[src/rtl/fifo_pkg.sv]
// Shared sizing helpers and default geometry for the programmable-threshold FIFO.
package fifo_pkg;

    localparam int DEF_WIDTH = 16;
    localparam int DEF_DEPTH = 8;

    // Pointer width: enough bits to address entries 0..depth-1.
    function automatic int ptr_w(input int depth);
        return (depth < 2) ? 1 : $clog2(depth);
    endfunction

    // Count/threshold width: enough bits to hold 0..depth inclusive.
    function automatic int cnt_w(input int depth);
        return $clog2(depth + 1);
    endfunction

endpackage

[src/rtl/fifo_mem.sv]
// FIFO storage array: synchronous write port, asynchronous read port, no reset.
module fifo_mem
    import fifo_pkg::*;
#(
    parameter int FIFO_WIDTH = DEF_WIDTH,
    parameter int FIFO_DEPTH = DEF_DEPTH,
    localparam int PW = ptr_w(FIFO_DEPTH)
) (
    input  logic                  clk,
    input  logic                  wr_en,
    input  logic [PW-1:0]         wr_addr,
    input  logic [FIFO_WIDTH-1:0] wr_data,
    input  logic [PW-1:0]         rd_addr,
    output logic [FIFO_WIDTH-1:0] rd_data
);

    logic [FIFO_WIDTH-1:0] mem [FIFO_DEPTH];

    always_ff @(posedge clk) begin
        if (wr_en) mem[wr_addr] <= wr_data;
    end

    assign rd_data = mem[rd_addr];

endmodule

[src/rtl/sync_fifo_prog.sv]
// Synchronous FIFO with programmable almost-full/almost-empty levels and status pulses.
// Define SYNC_FIFO_FWFT_EN for first-word-fall-through reads; default is registered reads.
module sync_fifo_prog
    import fifo_pkg::*;
#(
    parameter int FIFO_WIDTH = DEF_WIDTH,
    parameter int FIFO_DEPTH = DEF_DEPTH,
    localparam int CW = cnt_w(FIFO_DEPTH)
) (
    input  logic                  clk,
    input  logic                  rst_n,
    input  logic                  wr_en,
    input  logic [FIFO_WIDTH-1:0] data_in,
    input  logic                  rd_en,
    input  logic [CW-1:0]         af_thresh,
    input  logic [CW-1:0]         ae_thresh,
    output logic [FIFO_WIDTH-1:0] data_out,
    output logic                  rd_valid,
    output logic                  wr_ack,
    output logic                  overflow,
    output logic                  underflow,
    output logic                  full,
    output logic                  empty,
    output logic                  almostfull,
    output logic                  almostempty,
    output logic [CW-1:0]         count
);

    localparam int PW = ptr_w(FIFO_DEPTH);
    localparam logic [PW-1:0] LAST_PTR  = PW'(FIFO_DEPTH - 1);
    localparam logic [CW-1:0] DEPTH_CNT = CW'(FIFO_DEPTH);

    logic [PW-1:0]         wr_ptr;
    logic [PW-1:0]         rd_ptr;
    logic                  wr_acc;
    logic                  rd_acc;
    logic [FIFO_WIDTH-1:0] rd_data;

    // Explicit wrap so non-power-of-two depths never walk off the array.
    function automatic logic [PW-1:0] next_ptr(input logic [PW-1:0] p);
        return (p == LAST_PTR) ? '0 : p + PW'(1);
    endfunction

    assign full        = (count == DEPTH_CNT);
    assign empty       = (count == '0);
    assign almostfull  = (count >= af_thresh) && !full;
    assign almostempty = (count <= ae_thresh) && !empty;
    assign wr_acc      = wr_en && !full;
    assign rd_acc      = rd_en && !empty;

    fifo_mem #(
        .FIFO_WIDTH(FIFO_WIDTH),
        .FIFO_DEPTH(FIFO_DEPTH)
    ) u_mem (
        .clk    (clk),
        .wr_en  (wr_acc),
        .wr_addr(wr_ptr),
        .wr_data(data_in),
        .rd_addr(rd_ptr),
        .rd_data(rd_data)
    );

    always_ff @(posedge clk or negedge rst_n) begin
        if (!rst_n) begin
            wr_ptr    <= '0;
            rd_ptr    <= '0;
            count     <= '0;
            wr_ack    <= 1'b0;
            overflow  <= 1'b0;
            underflow <= 1'b0;
        end else begin
            if (wr_acc) wr_ptr <= next_ptr(wr_ptr);
            if (rd_acc) rd_ptr <= next_ptr(rd_ptr);
            case ({wr_acc, rd_acc})
                2'b10:   count <= count + CW'(1);
                2'b01:   count <= count - CW'(1);
                default: count <= count;
            endcase
            wr_ack    <= wr_acc;
            overflow  <= wr_en && full;
            underflow <= rd_en && empty;
        end
    end

`ifdef SYNC_FIFO_FWFT_EN
    // Head word is shown directly; gated to zero while nothing valid is stored.
    assign data_out = empty ? '0 : rd_data;
    assign rd_valid = !empty;
`else
    logic [FIFO_WIDTH-1:0] data_q;
    logic                  valid_q;

    always_ff @(posedge clk or negedge rst_n) begin
        if (!rst_n) begin
            data_q  <= '0;
            valid_q <= 1'b0;
        end else begin
            valid_q <= rd_acc;
            if (rd_acc) data_q <= rd_data;
        end
    end

    assign data_out = data_q;
    assign rd_valid = valid_q;
`endif

    a_wr_acc:  assert property (@(posedge clk) disable iff (!rst_n) wr_acc |-> !full);
    a_rd_acc:  assert property (@(posedge clk) disable iff (!rst_n) rd_acc |-> !empty);
    a_ack_on:  assert property (@(posedge clk) disable iff (!rst_n) wr_acc |=> wr_ack);
    a_ack_off: assert property (@(posedge clk) disable iff (!rst_n) !wr_acc |=> !wr_ack);
    a_ovf_on:  assert property (@(posedge clk) disable iff (!rst_n) (wr_en && full) |=> overflow);
    a_ovf_off: assert property (@(posedge clk) disable iff (!rst_n) !(wr_en && full) |=> !overflow);
    a_udf_on:  assert property (@(posedge clk) disable iff (!rst_n) (rd_en && empty) |=> underflow);
    a_udf_off: assert property (@(posedge clk) disable iff (!rst_n) !(rd_en && empty) |=> !underflow);
    a_cnt_inc: assert property (@(posedge clk) disable iff (!rst_n)
                   (wr_acc && !rd_acc) |=> count == $past(count) + CW'(1));
    a_cnt_dec: assert property (@(posedge clk) disable iff (!rst_n)
                   (!wr_acc && rd_acc) |=> count == $past(count) - CW'(1));
    a_cnt_hld: assert property (@(posedge clk) disable iff (!rst_n)
                   (wr_acc == rd_acc) |=> count == $past(count));
    a_cnt_max: assert property (@(posedge clk) disable iff (!rst_n) count <= DEPTH_CNT);
    a_wr_wrap: assert property (@(posedge clk) disable iff (!rst_n)
                   wr_acc |=> wr_ptr == next_ptr($past(wr_ptr)));
    a_rd_wrap: assert property (@(posedge clk) disable iff (!rst_n)
                   rd_acc |=> rd_ptr == next_ptr($past(rd_ptr)));
    a_flags:   assert property (@(posedge clk) disable iff (!rst_n)
                   (full == (count == DEPTH_CNT)) && (empty == (count == '0)));
    a_almost:  assert property (@(posedge clk) disable iff (!rst_n)
                   (almostfull == ((count >= af_thresh) && !full)) &&
                   (almostempty == ((count <= ae_thresh) && !empty)));

endmodule

[config.mk]
export PLATFORM = asap7
export DESIGN_NAME = sync_fifo_prog
export DESIGN_NICKNAME = d
export VERILOG_FILES = /design/src/rtl/fifo_pkg.sv /design/src/rtl/fifo_mem.sv /design/src/rtl/sync_fifo_prog.sv
export SDC_FILE = /design/constraint.sdc
export NUM_CORES = 1
export LEC_CHECK = 0
export BUFFER_PORTS_ARGS = -buffer_cell BUFx2_ASAP7_75t_R
export CORE_MARGIN = 1.5
export CORE_UTILIZATION = 67
export CORNER = BC
export CTS_BUF_LIST = BUFx4_ASAP7_75t_R
export DETAILED_ROUTE_END_ITERATION = 16
export PLACE_DENSITY = 0.89
export SLEW_MARGIN = 20
export SYNTH_ARGS = -nofsm -noshare
export SYNTH_HDL_FRONTEND = slang
export SYNTH_SLANG_ARGS = --single-unit
export TNS_END_PERCENT = 50
[constraint.sdc]
# times in ps, capacitances in fF
create_clock -name clk -period 543 [get_ports clk]
set_input_delay 54.3 -clock clk [delete_from_list [all_inputs] [get_ports clk]]
set_output_delay 54.3 -clock clk [all_outputs]
set_load 2 [all_outputs]
==> summary.md <==
Critical path data required time: 590 ps. The slowest stage of the critical path belongs to the cell NAND2x1. The pre-antenna-repair detailed-routing pass consisted of 4 iterations.

Endpoint arrival time on the critical path: 367 ps. Element type at the critical path end: a register. Summed over all cells, the static leakage comes to 63.6 nW. The synthesized-area fraction occupied by xor and xnor cells is 0.00884, and the highest ir drop seen on vdd is 5030 uV. The critical path's largest stage delay was 90 ps; the overall die width was 15.8 um. After clock tree synthesis, the repair step resized 0 gates. The total of warnings raised by yosys was 1; the overall die area was 251 um^2. Synthesis produced 853 cells.

For the count of buffers added by post-CTS timing repair for setup, the log shows 0. The synthesized design contains 158 register bits. 0 antenna diodes ended up in the layout. The source-to-sink clock delay at the later pin of the worst-skew pair is 57 ps, and the maximum fanout encountered on the critical timing path is 52. The async set-or-reset flop fraction in the synthesized netlist is 0.190, and the number of inserted filler cells in the final layout is 857. The total area of multi-input combinational cells is 51.3 um^2, and the worst-case headroom to the max-slew limit is 0.378. The cell area power density works out to 19700 nW/um^2. STA classifies the critical path startpoint as a register.

The tools report the post-synthesis instance area as 110 um^2. The logs give 6617 for the via count of the first global-routing pass and 0 for the number of max-slew violations in the final report. The critical path is of the register to register type. Final setup TNS: 0 ps. From synthesis to final layout, the design area changed by 4.99%. The residual DRC count is 0. Overall power consumption after layout is estimated at 0.00229 W. The part of the Yosys area used for sequential elements was 0.441; the vias per cell was 7.30. Across the run, the number of max-cap violations was 0. After detailed routing, the average wire length per cell comes to 1.96 um. The post-layout net count came out at 921.

Final hold analysis gives a worst-case slack of 10.7 ps. The total global-route track usage is 0.0976. For this design the top-level I/O count stands at 56. The most used flip-flop cell after synthesis is DFFHQNx1. Entering global routing, the biggest net connects 68 pins.

The run gives 7292 as the number of vias in the routed layout. The number of cell rows is 47. For the number of endpoints with negative hold slack in the final report, the log shows 0. In this run the tool buffered the top-level ports with 55 buffer cells. In this run the mean area of a mapped cell was 0.129 um^2. By area, the combinational part of the netlist is dominated by compound AO/OA/AOI/OAI gates. Clock period minus worst slack: 319 ps.

The routed design has 1.96 mm of wire. The number of hold buffers added after CTS was 0. Root buffer selected by CTS: BUFx4. Counting buffers and inverters, the worst setup path is 3 cells deep.

The clock passes through at most 2 buffers. The post-detailed-placement half-perimeter wirelength was 1.33 mm. The critical path goes through OA211x2, NAND2x1, AO21x1.

The synthesized-area fraction occupied by adder cells works out to 0.00185. The clock-pin slew on the worst setup and hold paths was 19 ps; the total global routing overflow was 0. The die is 15.8 um tall. The share of post-route cells with drive strength above 1 is 0.217, and the synthesized-area fraction occupied by ao, oa, aoi and oai cells is 0.256. The period utilization works out to 0.588. Together, buffers and inverters on the worst path number 0. The number of sinks on the clock net was 158. In this design, the largest share of critical-path delay is due to compound AO/OA/AOI/OAI gates. The run gives 0.680 as the starting density of the core. The path category of the worst min-delay check is input pin to async pin. The top achievable clock speed was 3130 MHz; the pin slew with the least headroom to its limit was 199 ps.

The depth of the worst register-to-register path came out at 3. The number of routed nets with antenna violations came out at 0. The logs give 4 for the deepest level of the CTS H-tree and 162 um^2 for the core region area. The simple-gate share of the synthesized area was 0.198. The logs give 120 for the number of violations reported at the end of detailed-routing iteration 0 and 4.00 ps for the worst clock skew.

The count of unique library cells instantiated by Yosys was 35. TritonCTS built the clock tree. The run finished with clean final reports. Setup repair after global routing left no endpoint under its margin. The weighted congestion reported at the end of routability-driven placement was 0.540. In this run, CTS created clock tree buffers numbering 17. Across the whole layout, storage elements account for 48.7 um^2. Setup violations remaining at the end of the flow were counted as 0. The first global-routing pass estimated 3.17 mm of wire.
cell usage after synthesis, types with 2 or more instances:
cell type	number	area (um^2)
AND3x1	77	6.74
AO221x1	2	0.292
AOI21x1	22	2.57
OA211x2	22	2.57
DFFASRHQNx1	30	11.4
BUFx12f	2	0.525
XNOR2x2	4	0.642
OA31x2	16	3.50
AND2x2	14	1.22
OR2x2	18	1.57
OA21x2	25	2.55
DFFHQNx1	128	37.3
NAND2x1	78	6.82
AO32x1	16	1.87
AO21x1	160	14.0
NOR2x1	49	4.29
OA22x2	2	0.292
BUFx2	53	3.86
BUFx3	6	0.525
BUFx6f	5	0.729
OAI21x1	2	0.233
INVx1	106	4.64
OR3x1	4	0.350
kinds of logic (layout without fill, tap and decap cells):
group | after synthesis | in the layout
adder cells (fa/ha/maj) | 1 | 1
flip-flops | 158 | 158
XOR/XNOR | 6 | 6
AO/OA/AOI/OAI | 269 | 269
buffers and inverters | 173 | 196
other | 1 | 30
AND/OR/NAND/NOR | 245 | 245
sequential cells by signal (all words and copies together) (netlist names):
register   flops
underflow      1
overflow       1
u_mem.mem    128
count          4
rd_valid       1
rd_ptr         3
data_out      16
wr_ack         1
wr_ptr         3
final cells by class:
cell class | count | share of cell area
Inverter | 107 | 0.0407
Clock inverter | 15 | 0.0101
Multi-Input combinational cell | 521 | 0.443
Tie cell | 30 | 0.0113
Clock buffer | 17 | 0.0150
Tap cell | 94 | 0.0236
Timing Repair Buffer | 57 | 0.0366
Sequential cell | 158 | 0.420
layer usage:
metal / global-route usage / part of all wire / wire (um)
M2: 0.243 / 0.36 / 715
M3: 0.183 / 0.46 / 901
M4: 0.0288 / 0.15 / 293
M5: 0.0235 / 0.026 / 51
M6: 0 / 0 / 0
M7: 0 / 0 / 0
power breakdown:
| part | switching (W) | total [W] | internal, W |
|---|---|---|---|
| clock | 0.000165 | 0.000254 | 0.0000897 |
| combinational | 0.000528 | 0.00106 | 0.000527 |
| sequential | 0.000164 | 0.000979 | 0.000815 |
per-stage QoR:
step | worst slack [ps] | instance area [um^2] | cells | util
4_1_cts | 237 | 116 | 999 | 0.714
6_report | 224 | 116 | 999 | 0.714
3_5_place_dp | 236 | 113 | 967 | 0.696
2_1_floorplan | 274 | 112 | 882 | -
5_1_grt | 221 | 116 | 999 | 0.714
3_3_place_gp | 241 | 113 | 967 | 0.696
placed cells by master (no fill, tap or decap), types with 2 or more instances in the layout:
cell type,n
OR2x2,18
BUFx4,17
OA22x2,2
OA31x2,16
INVx3,6
AND3x1,77
OA211x2,22
AND2x2,14
OAI21x1,2
INVx4,3
AO32x1,16
OR3x1,4
DFFASRHQNx1,30
AO21x1,160
OA21x2,25
XNOR2x2,4
NAND2x1,78
BUFx2,55
NOR2x1,49
TIEHIx1,30
AOI21x1,22
INVx5,4
INVx1,108
AO221x1,2
DFFHQNx1,128
final timing paths:
path / from / end / slack (ps)
min: rst_n / wr_ptr[0] / 11
min reg2reg: u_mem.mem[5][9] / u_mem.mem[5][9] / 44
max: count[3] / u_mem.mem[6][1] / 224
max in group asynchronous: rst_n / data_out[10] / 509
max reg2reg: count[3] / u_mem.mem[6][1] / 224
min in group clk: wr_en / overflow / 17
Power figures use the tool's default switching activity.
